<file path="src/rtl/ann_mac_sequencer.sv">
// Sequenced feed-forward evaluator for a 2-2-1 XOR network: one shared signed
// multiplier/accumulator computes h0, h1 and then y from a 9-entry weight file.
module ann_mac_sequencer #(
    parameter int W     = 8,
    parameter int FRAC  = 4,
    parameter int ACC_W = 2*W+2
) (
    input  logic         clk,
    input  logic         rst,
    input  logic         start,
    input  logic [W-1:0] x0,
    input  logic [W-1:0] x1,
    input  logic         wr_en,
    input  logic [3:0]   wr_addr,
    input  logic [W-1:0] wr_data,
    output logic         busy,
    output logic         done,
    output logic [W-1:0] h0,
    output logic [W-1:0] h1,
    output logic [W-1:0] y
);

    typedef enum logic [1:0] {S_IDLE, S_MAC, S_ACT, S_DONE} state_t;

    localparam logic signed [W-1:0]     BIAS    = W'(32'd1 << FRAC);
    localparam logic signed [ACC_W-1:0] SAT_MAX = ACC_W'((32'd1 << (W-1)) - 32'd1);

    state_t                  state_r, state_s;
    logic [1:0]              n_r, k_r;
    logic signed [ACC_W-1:0] acc_r;
    logic signed [W-1:0]     w_r     [9];
    logic signed [W-1:0]     run_w_r [9];
    logic signed [W-1:0]     x0_r, x1_r;
    logic [W-1:0]            h0_r, h1_r, y_r;
    logic                    busy_r, done_r;
    logic                    idle_s, accept_s;
    logic [3:0]              widx_s;
    logic signed [W-1:0]     operand_s;
    logic signed [2*W-1:0]   prod_s;
    logic signed [ACC_W-1:0] acc_nx_s;
    logic [W-1:0]            act_s;

    // Arithmetic shift back to Q(FRAC), then ReLU and positive saturation.
    function automatic logic [W-1:0] relu_sat(input logic signed [ACC_W-1:0] acc);
        logic signed [ACC_W-1:0] r;
        r = acc >>> FRAC;
        if (r < $signed({ACC_W{1'b0}})) begin
            relu_sat = '0;
        end else if (r > SAT_MAX) begin
            relu_sat = SAT_MAX[W-1:0];
        end else begin
            relu_sat = r[W-1:0];
        end
    endfunction

    assign idle_s   = (state_r == S_IDLE) || (state_r == S_DONE);
    assign accept_s = idle_s && start;
    assign widx_s   = {1'b0, n_r, 1'b0} + {2'b00, n_r} + {2'b00, k_r};
    assign prod_s   = run_w_r[widx_s] * operand_s;
    assign acc_nx_s = acc_r + {{(ACC_W-2*W){prod_s[2*W-1]}}, prod_s};
    assign act_s    = relu_sat(acc_r);

    // Operand select: inputs for the hidden layer, hidden activations for y, bias last.
    always_comb begin
        operand_s = BIAS;
        case (k_r)
            2'd0:    operand_s = (n_r == 2'd2) ? $signed(h0_r) : x0_r;
            2'd1:    operand_s = (n_r == 2'd2) ? $signed(h1_r) : x1_r;
            default: operand_s = BIAS;
        endcase
    end

    // Next-state logic.
    always_comb begin
        state_s = state_r;
        case (state_r)
            S_IDLE:  state_s = start ? S_MAC : S_IDLE;
            S_MAC:   state_s = (k_r == 2'd2) ? S_ACT : S_MAC;
            S_ACT:   state_s = (n_r == 2'd2) ? S_DONE : S_MAC;
            S_DONE:  state_s = start ? S_MAC : S_IDLE;
            default: state_s = S_IDLE;
        endcase
    end

    // State register and registered handshake outputs.
    always_ff @(posedge clk) begin
        if (!rst) begin
            state_r <= S_IDLE;
            busy_r  <= 1'b0;
            done_r  <= 1'b0;
        end else begin
            state_r <= state_s;
            busy_r  <= (state_s == S_MAC) || (state_s == S_ACT);
            done_r  <= (state_s == S_DONE);
        end
    end

    // Host weight file; only writable while the sequencer is not running.
    always_ff @(posedge clk) begin
        if (!rst) begin
            for (int i = 0; i < 9; i++) w_r[i] <= '0;
        end else if (idle_s && wr_en && (wr_addr <= 4'd8)) begin
            w_r[wr_addr] <= wr_data;
        end else begin
            w_r <= w_r;
        end
    end

    // Datapath: a run works on a snapshot of the weights taken at the accepting
    // edge, so a write on that same edge only affects the following run.
    always_ff @(posedge clk) begin
        if (!rst) begin
            for (int i = 0; i < 9; i++) run_w_r[i] <= '0;
            x0_r  <= '0;
            x1_r  <= '0;
            acc_r <= '0;
            n_r   <= 2'd0;
            k_r   <= 2'd0;
            h0_r  <= '0;
            h1_r  <= '0;
            y_r   <= '0;
        end else begin
            case (state_r)
                S_IDLE, S_DONE: begin
                    if (accept_s) begin
                        run_w_r <= w_r;
                        x0_r    <= x0;
                        x1_r    <= x1;
                        acc_r   <= '0;
                        n_r     <= 2'd0;
                        k_r     <= 2'd0;
                    end else begin
                        acc_r <= acc_r;
                    end
                end
                S_MAC: begin
                    acc_r <= acc_nx_s;
                    k_r   <= (k_r == 2'd2) ? k_r : k_r + 2'd1;
                end
                S_ACT: begin
                    case (n_r)
                        2'd0:    h0_r <= act_s;
                        2'd1:    h1_r <= act_s;
                        default: y_r  <= act_s;
                    endcase
                    acc_r <= '0;
                    k_r   <= 2'd0;
                    n_r   <= (n_r == 2'd2) ? n_r : n_r + 2'd1;
                end
                default: begin
                    acc_r <= '0;
                end
            endcase
        end
    end

    assign busy = busy_r;
    assign done = done_r;
    assign h0   = h0_r;
    assign h1   = h1_r;
    assign y    = y_r;

endmodule

</file>
<file path="config.mk">
export PLATFORM = ihp-sg13g2
export DESIGN_NAME = ann_mac_sequencer
export DESIGN_NICKNAME = d
export VERILOG_FILES = /design/src/rtl/ann_mac_sequencer.sv
export SDC_FILE = /design/constraint.sdc
export NUM_CORES = 1
export LEC_CHECK = 0
export ABC_CLOCK_PERIOD_IN_PS = 4140
export BUFFER_PORTS_ARGS = -buffer_cell sg13g2_buf_2
export CELL_PAD_IN_SITES_DETAIL_PLACEMENT = 1
export CELL_PAD_IN_SITES_GLOBAL_PLACEMENT = 2
export CORE_MARGIN = 24
export CORE_UTILIZATION = 38
export CTS_BUF_LIST = sg13g2_buf_8 sg13g2_buf_16
export CTS_CLUSTER_DIAMETER = 120
export DETAILED_ROUTE_END_ITERATION = 10
export PLACE_DENSITY = 0.82
export SYNTH_ARGS = -nofsm -noshare
export SYNTH_HDL_FRONTEND = slang
export SYNTH_SLANG_ARGS = --single-unit
</file>
<file path="constraint.sdc">
create_clock -name clk -period 4.14 [get_ports clk]
set_clock_uncertainty 0.15 [all_clocks]
set_input_delay 0.414 -clock clk [delete_from_list [all_inputs] [get_ports clk]]
set_output_delay 0.414 -clock clk [all_outputs]
set_load 0.05 [all_outputs]
</file>
==> results of run 1 <==
## layer usage
| metal | vias to the layer above | routed length [um] |
|---|---|---|
| Metal4 | 2 | 2663 |
| Metal1 | 8207 | - |
| Metal5 | - | 5 |
| Metal3 | 381 | 29270 |
| Metal2 | 7186 | 40800 |
## synth_stat cells (44+ instances only)
cell type / count / area [um^2]
dfrbpq_1: 207 / 10140
and2_1: 168 / 1524
nand2_1: 163 / 1183
buf_1: 162 / 1176
mux2_1: 155 / 2812
a21oi_1: 144 / 1306
o21ai_1: 124 / 1125
nor2_1: 121 / 878.2
nand3_1: 77 / 698.5
xnor2_1: 74 / 1074
a22oi_1: 62 / 672.6
nand2b_1: 61 / 553.4
nor3_1: 50 / 453.6
buf_2: 49 / 444.5
inv_1: 44 / 239.5
## power by group through the flow
stage | clock network [uW] | logic, uW | registers, uW
after global placement | 0 | 470 | 2780
after global routing | 1790 | 562 | 2760
after CTS | 1720 | 499 | 2760
final | 1700 | 510 | 2760
after floorplan | 0 | 325 | 2770
after detailed placement | 0 | 484 | 2780
## worst register-to-register path, delay by kind of cell, from the launching register on
family | cells | stage delay [ps]
AOI/OAI and AO/OA | 10 | 1180
buffers and inverters | 12 | 1280
DFF | 1 | 220
muxes | 1 | 200
xor gates and xnor gates | 3 | 410
and+or+nand+nor | 11 | 1330
## what timing repair did
| action | 4_1_cts | 5_1_grt |
|---|---|---|
| resized for setup | 30 | 34 |
| setup buffers | 55 | 31 |
| setup endpoints to repair | 8 | 10 |
| endpoints found under the hold margin | 0 | 0 |
| pin swaps | 38 | 71 |
## cell families (layout without fill, tap and decap cells)
family | Yosys count | after routing | synth area share [%]
other | 2 | 210 | 0.05113
AO/OA/AOI/OAI | 396 | 396 | 14.07
multiplexers | 161 | 161 | 10.71
XOR/XNOR | 110 | 110 | 5.624
flip-flops | 207 | 207 | 35.72
buffers and inverters | 287 | 849 | 8.366
AND/OR/NAND/NOR | 808 | 808 | 25.46
## stage by stage
stage / hold slack (ps) / cells / TNS [ps] / cell area [um^2]
2_1_floorplan: 132.8 / 2179 / -212.5 / 29910
3_3_place_gp: 142.1 / 2624 / -3609 / 33290
3_5_place_dp: 146.5 / 2624 / -4422 / 33290
4_1_cts: 111.3 / 2714 / -3594 / 35280
5_1_grt: 117.1 / 2741 / -6878 / 35630
6_report: 146.7 / 2741 / -4128 / 35630
## how the worst min path moves through the flow
stage                          start      end  slack (ps)  depth (start not counted)
after global placement          y[2]     y[2]         140                          2
after CTS                 wr_data[3]  w_r[11]         110                          3
final                     wr_data[3]  w_r[11]         150                          3
after global routing      wr_data[3]  w_r[27]         120                          3
after floorplan              w_r[10]  w_r[10]         130                          2
after detailed placement        y[1]     y[1]         150                          2
## flip-flops by register name, indices dropped and copies added (netlist names), 2 cells and up
name	cells
run_w_r	72
w_r	72
acc_r	18
x0_r	8
x1_r	8
h0	7
h1	7
y	7
k_r	2
n_r	2
state_r	2
## cell type report
class,instances,share of cell area (%)
multi-input cells,1475,44.89
flip-flops and latches,207,28.48
repair buffers,766,17.56
tie cells,210,4.278
clock buffers,34,4.023
inverters,47,0.7384
clock inverters,2,0.03565
==> metrics.cfg, run 1 <==
[run_status]
status = finished, violations left
violations = setup timing

[worst_setup_path]
cp_data_arrival_time_ps = 4900
max_stage_delay_ps = 220
crit_required_ps = 4170
startpoint = k_r[0]
r2r_end = acc_r[16]
reg2reg_from = k_r[0]
startpoint_type = flop
cp_slowest_cell = dfrbpq_2
rr_worst_depth = 37
crit_cells = 37
worstPathMaxFanout = 8
path_buf_inv = 12
path_common_cell = buf_1
reg2reg_slack_ps = -730
critical_path_class = flop to flop
crit_path_end = acc_r[16]
critPathCaptureType = flop
crit_family = simple AND/OR/NAND/NOR gates

[global_routing]
grtUsagemetal4_pct = 0.1892
grt_first_pass_wirelength_mm = 112.4
grt.total_usage_pct = 9.072
overflow = 0
use_metal2_pct = 23.77
grt_util_metal3_pct = 13.39
top_usage_layer = Metal2
grt_max_degree = 9
antenna_found_initial = 0
grt_pass1_vias = 16360

[power_and_ir_drop]
seqPwrFrac_pct = 55.5
power.density_nw_per_um2 = 139.5
pwr-share-clk_pct = 34.3
fin_total_pwr_uw = 4968
p_sw_share_pct = 18.29
power.leakage_uw = 2.238
combPwrFrac_pct = 10.3
peakVddDrop_mv = 2.447
internal_power_uw = 4058
switching_power_uw = 908.5

[logic_synthesis]
synth.distinct_cells = 41
yosysSeqAreaShare_pct = 35.72
ys.flop_type = dfrbpq_1
ys_warn_count = 1
avgSynthCellArea_um2 = 14.40
syn_area_um2 = 28390
postSynthCellCount = 1971
synth-seq-cells = 207

[sta]
drv_fanout = 0
max_clock_freq_mhz = 205.3
setup_viol = 8
slew_violations = 0
post-route-period-util_pct = 117.7
maxSlewHeadroom_pct = 69.12
worst_slack_ps = -731.4
rsz0062_at_grt = true
post-route-min-period_ps = 4871
worst_pin_slew_ps = 774.2
finalHoldViolCount = 0

[clock_tree]
cts-root-buf = buf_8
h-tree-depth = 2
cts_tree = built
clkTransAtPathRegs_ps = 30
cts_made_buffers = 32
clock_sinks = 207
cts_hold_buf = 0
clkLatencyLatePin_ps = 310
cts_max_path_buffers = 3

[cells_and_area]
ff_latch_area_um2 = 10150
layout_commonest_cell = buf_1
fin_util_pct = 48.61
final_cell_mix = buf_1 (594), tiehi (207), dfrbpq_1 (204)
design.final.nets = 2771
drive_gt1_share_pct = 9.559
antenna_cells = 0
fillers = 5406
multi_input_area_um2 = 15990
area.growth.synth_to_final_pct = 25.49

[place]
port_buffers = 54
gp_routability_congestion = 0.5179
post-dp-hpwl_mm = 59.45
place_ws_ps = -840.3

[die]
start_util_pct = 38.73
die_x_um = 321.3
die_area_um2 = 103300
fp-row-count = 71
taps = 0
die_h_um = 321.3
core_area_um2 = 73300
pin_count = 58

[worst_hold_path]
hold_class = primary input to flop

[drt]
wire_per_inst_um = 26.53
firstDrtPassIters = 5
drc_errors = 0
initialDrtViolationCount = 771
vias = 15780
drtAntennaViolNets = 0
drt_wl_total_mm = 72.73
viasPerCell = 5.756

[job]
maxCapViolCount = 0

Power figures use the tool's default switching activity.
==> inputs of run 2 (changes only) <==
- ABC_CLOCK_PERIOD_IN_PS: 4140 -> unset
- BUFFER_PORTS_ARGS: -buffer_cell sg13g2_buf_2 -> -buffer_cell sg13g2_buf_4
==> metrics.cfg, run 2 (synthesis results as in run 1) <==
[sta]
max_clock_freq_mhz = 201.9
slew_violations = 0
rsz0062_at_grt = true
drv_fanout = 0
setup_viol = 8
maxSlewHeadroom_pct = 69.68
worst_slack_ps = -811.9
post-route-min-period_ps = 4952
worst_pin_slew_ps = 760.3
post-route-period-util_pct = 119.6
finalHoldViolCount = 0

[worst_setup_path]
path_common_cell = buf_2
path_buf_inv = 11
critical_path_class = flop to flop
crit_required_ps = 4170
critPathCaptureType = flop
cp_slowest_cell = a221oi_1
worstPathMaxFanout = 6
cp_data_arrival_time_ps = 4980
startpoint_type = flop
max_stage_delay_ps = 230
crit_family = simple AND/OR/NAND/NOR gates

[place]
dp_cells = 2596
post-dp-hpwl_mm = 60.05
port_buffers = 54
place_ws_ps = -941.9
gp_routability_congestion = 0.5071

[drt]
vias = 16050
wl_metal4_mm = 3.327
firstDrtPassIters = 5
top_layer_used = Metal5
initialDrtViolationCount = 916
wl_metal2_mm = 40.82
drt_wl_total_mm = 74.31
wl_metal3_mm = 30.11
drc_errors = 0
drtAntennaViolNets = 0
viasPerCell = 5.887
wire_per_inst_um = 27.26

[power_and_ir_drop]
power.density_nw_per_um2 = 139.6
power.leakage_uw = 2.236
peakVddDrop_mv = 5.015

[cells_and_area]
top_regs = run_w_r: 72 flops, w_r: 72 flops, acc_r: 18 flops
fin_util_pct = 49.04
design.final.nets = 2756
drive_gt1_share_pct = 10.90
final_cell_mix = buf_1 (559), tiehi (207), dfrbpq_1 (204)
area.growth.synth_to_final_pct = 26.60
layout_commonest_cell = buf_1
fillers = 5341
fin_cells = 2726
antenna_cells = 0

[die]
pin_count = 58
die_area_um2 = 103300
fp-row-count = 71
die_h_um = 321.3
core_area_um2 = 73300
taps = 0
start_util_pct = 38.73
die_x_um = 321.3

[global_routing]
grt.total_usage_pct = 9.099
antenna_found_initial = 0
overflow = 0
grt_pass1_vias = 16310
grt_first_pass_wirelength_mm = 112.9
grt_max_degree = 9

[clock_tree]
clkTransAtPathRegs_ps = 30
h-tree-depth = 2
cts_max_path_buffers = 3
cts_hold_buf = 0
cts-root-buf = buf_8
cts_tree = built
clock_sinks = 207
cts_made_buffers = 32
clkLatencyLatePin_ps = 320

[run_status]
status = finished, violations left
violations = setup timing

[worst_hold_path]
hold_class = primary input to flop

[job]
maxCapViolCount = 0

[run 2: cell types whose count changed in the layout (fill, tap and decap cells not counted), sizes merged]
cell / delta
buf: -14
inv: -1
[run 2: final cells by class]
cell class              instances  area (um^2)  share of cell area (%)
clock buffers                  35         1457                   4.053
tie cells                     210         1524                   4.240
inverters                      47        268.5                  0.7471
clock inverters                 1        5.443                 0.01514
multi-input cells            1475        16040                   44.62
repair buffers                751         6505                   18.10
flip-flops and latches        207        10150                   28.23
[run 2: worst paths after layout]
| kind | from | to | slack, ps | depth (start not counted) |
|---|---|---|---|---|
| worst min register to register | y[2] | y[2] | 150 | 2 |
| worst max-delay path | n_r[0] | acc_r[17] | -810 | 37 |
| worst min-delay path | rst | w_r[50] | 130 | 2 |
| worst max register to register | n_r[0] | acc_r[17] | -810 | 37 |
[run 2: power breakdown]
part	internal [uW]	switching (uW)
logic	224	301
registers	2740	14.2
clock network	1120	615
total	4080	930
[run 2: worst reg2reg max path, delay by kind of cell (launching register included)]
kind | cells | stage delay, ps
AO/OA/AOI/OAI | 9 | 1130
flip-flops | 1 | 200
AND/OR/NAND/NOR | 14 | 1790
buffers and inverters | 11 | 1210
XOR/XNOR | 1 | 80
multiplexers | 2 | 280
[run 2: per-layer routing]
metal / GRT usage (%) / vias up
Metal1: - / 8176
Metal2: 23.49 / 7407
Metal3: 13.62 / 461
Metal4: 0.3044 / 4
Metal5: 0 / -
[run 2: metrics by stage]
step / hold slack (ps) / setup TNS [ps] / cell area (um^2) / total power (uW)
floorplan: 132.8 / -212.5 / 29910 / 3097
global placement: 142.5 / -3207 / 33380 / 3254
detailed placement: 147.6 / -5067 / 33380 / 3270
CTS: 96.10 / -3278 / 35250 / 5006
global route: 94.72 / -7305 / 35950 / 5151
finish: 130.1 / -4392 / 35950 / 5017
[run 2: what timing repair did]
| item | 4_1_cts | 5_1_grt |
|---|---|---|
| gates resized for setup | 31 | 62 |
| setup buffers | 31 | 81 |
| endpoints found under the hold margin | 0 | 0 |
| pin swaps | 45 | 70 |
| cloned | 0 | 0 |
| setup endpoints to repair | 8 | 9 |
==> inputs of run 3 (changes only) <==
- RECOVER_POWER: unset -> 100
- SKIP_LAST_GASP: unset -> 1
==> metrics.cfg, run 3 (synthesis results as in run 1) <==
[cells_and_area]
design.final.nets = 2756
top_regs = run_w_r: 72 flops, w_r: 72 flops, acc_r: 18 flops
drive_gt1_share_pct = 9.795
layout_commonest_cell = buf_1
final_cell_mix = buf_1 (585), tiehi (207), dfrbpq_1 (204)
fillers = 5358
fin_cells = 2726
antenna_cells = 0
area.growth.synth_to_final_pct = 25.93

[sta]
max_clock_freq_mhz = 202.2
post-route-min-period_ps = 4945
maxSlewHeadroom_pct = 69.69
setup_viol = 8
worst_pin_slew_ps = 760.0
post-route-period-util_pct = 119.4
slew_violations = 0
whs_ps = 136.9
tns_ps = -4326
worst_slack_ps = -804.5
rsz0062_at_grt = true
drv_fanout = 0
finalHoldViolCount = 0

[worst_setup_path]
critPathCaptureType = flop
max_stage_delay_ps = 240
critical_path_class = flop to flop
cp_slowest_cell = a221oi_1
startpoint_type = flop
worstPathMaxFanout = 6
crit_required_ps = 4160
path_common_cell = buf_1
cp_data_arrival_time_ps = 4970
reg2reg_slack_ps = -800

[die]
pin_count = 58
die_area_um2 = 103300
start_util_pct = 38.73
fp-row-count = 71
die_h_um = 321.3
core_area_um2 = 73300
die_x_um = 321.3
taps = 0

[drt]
vias = 16020
wl_metal4_mm = 3.410
drt_wl_total_mm = 74.24
firstDrtPassIters = 5
initialDrtViolationCount = 858
drtAntennaViolNets = 0
viasPerCell = 5.877
wire_per_inst_um = 27.23
wl_metal3_mm = 30.13
drc_errors = 0
wl_metal2_mm = 40.66

[clock_tree]
cts_tree = built
cts_max_path_buffers = 3
clock_sinks = 207
clkTransAtPathRegs_ps = 30
cts_made_buffers = 32
cts-root-buf = buf_8
clkLatencyLatePin_ps = 320
cts_hold_buf = 0
h-tree-depth = 2

[global_routing]
grt_max_degree = 9
grt.total_usage_pct = 9.099
grt_pass1_vias = 16310
antenna_found_initial = 0
grt_first_pass_wirelength_mm = 112.9
overflow = 0

[worst_hold_path]
hold_class = primary input to flop

[job]
maxCapViolCount = 0

[place]
gp_routability_congestion = 0.5071
dp_cells = 2596
post-dp-hpwl_mm = 60.05
port_buffers = 54

[run_status]
violations = setup timing
status = finished, violations left

[power_and_ir_drop]
peakVddDrop_mv = 5.014
power.density_nw_per_um2 = 140.3
power.leakage_uw = 2.240

-- run 3: layout make-up --
type	instances	area [um^2]	share of cell area [%]
multi-input cells	1475	16030	44.83
repair buffers	751	6327	17.70
clock buffers	35	1457	4.075
tie cells	210	1524	4.263
flip-flops and latches	207	10150	28.38
inverters	47	264.9	0.7409
clock inverters	1	5.443	0.01522
-- run 3: timing repair --
item                       4_1_cts  5_1_grt
setup endpoints to repair        8        9
setup buffers                   31       81
resized for setup               30       57
pin swaps                       45       69
-- run 3: worst paths after layout --
kind | endpoint | start | cells past startpoint
worst max-delay path | acc_r[15] | n_r[0] | 40
worst min-delay path | w_r[11] | wr_data[3] | 3
worst min register to register | y[2] | y[2] | 2
worst max register to register | acc_r[15] | n_r[0] | 40
-- run 3: through the flow --
step / setup slack, ps / util [%] / cell area [um^2] / power [uW]
final: -804.5 / 48.78 / 35750 / 5015
after global placement: -691.5 / 45.54 / 33380 / 3254
after global routing: -1170 / 48.78 / 35750 / 5149
after detailed placement: -941.9 / 45.54 / 33380 / 3270
after floorplan: -105.4 / - / 29910 / 3097
after CTS: -699.9 / 48.09 / 35250 / 5006
-- run 3: power breakdown --
group / internal [uW] / switching, uW / total (uW)
clock network: 1120 / 616 / 1740
registers: 2740 / 14.0 / 2760
logic: 222 / 300 / 523
total: 4080 / 930 / 5010
-- run 3: worst max-delay path: cells and delay by family (launching register included) --
family                    cells  cell delay, ps
and+or+nand+nor              14            1640
DFF                           1             200
xor gates and xnor gates      2             240
AOI/OAI and AO/OA             9            1030
buffers and inverters        14            1450
muxes                         1             100
-- run 3: per-layer routing --
layer | GRT usage [%] | part of all wire (%) | vias up
Metal1 | - | - | 8180
Metal4 | 0.3044 | 4.6 | 4
Metal3 | 13.62 | 41 | 474
Metal2 | 23.49 | 55 | 7364
Metal5 | 0 | 0.053 | -
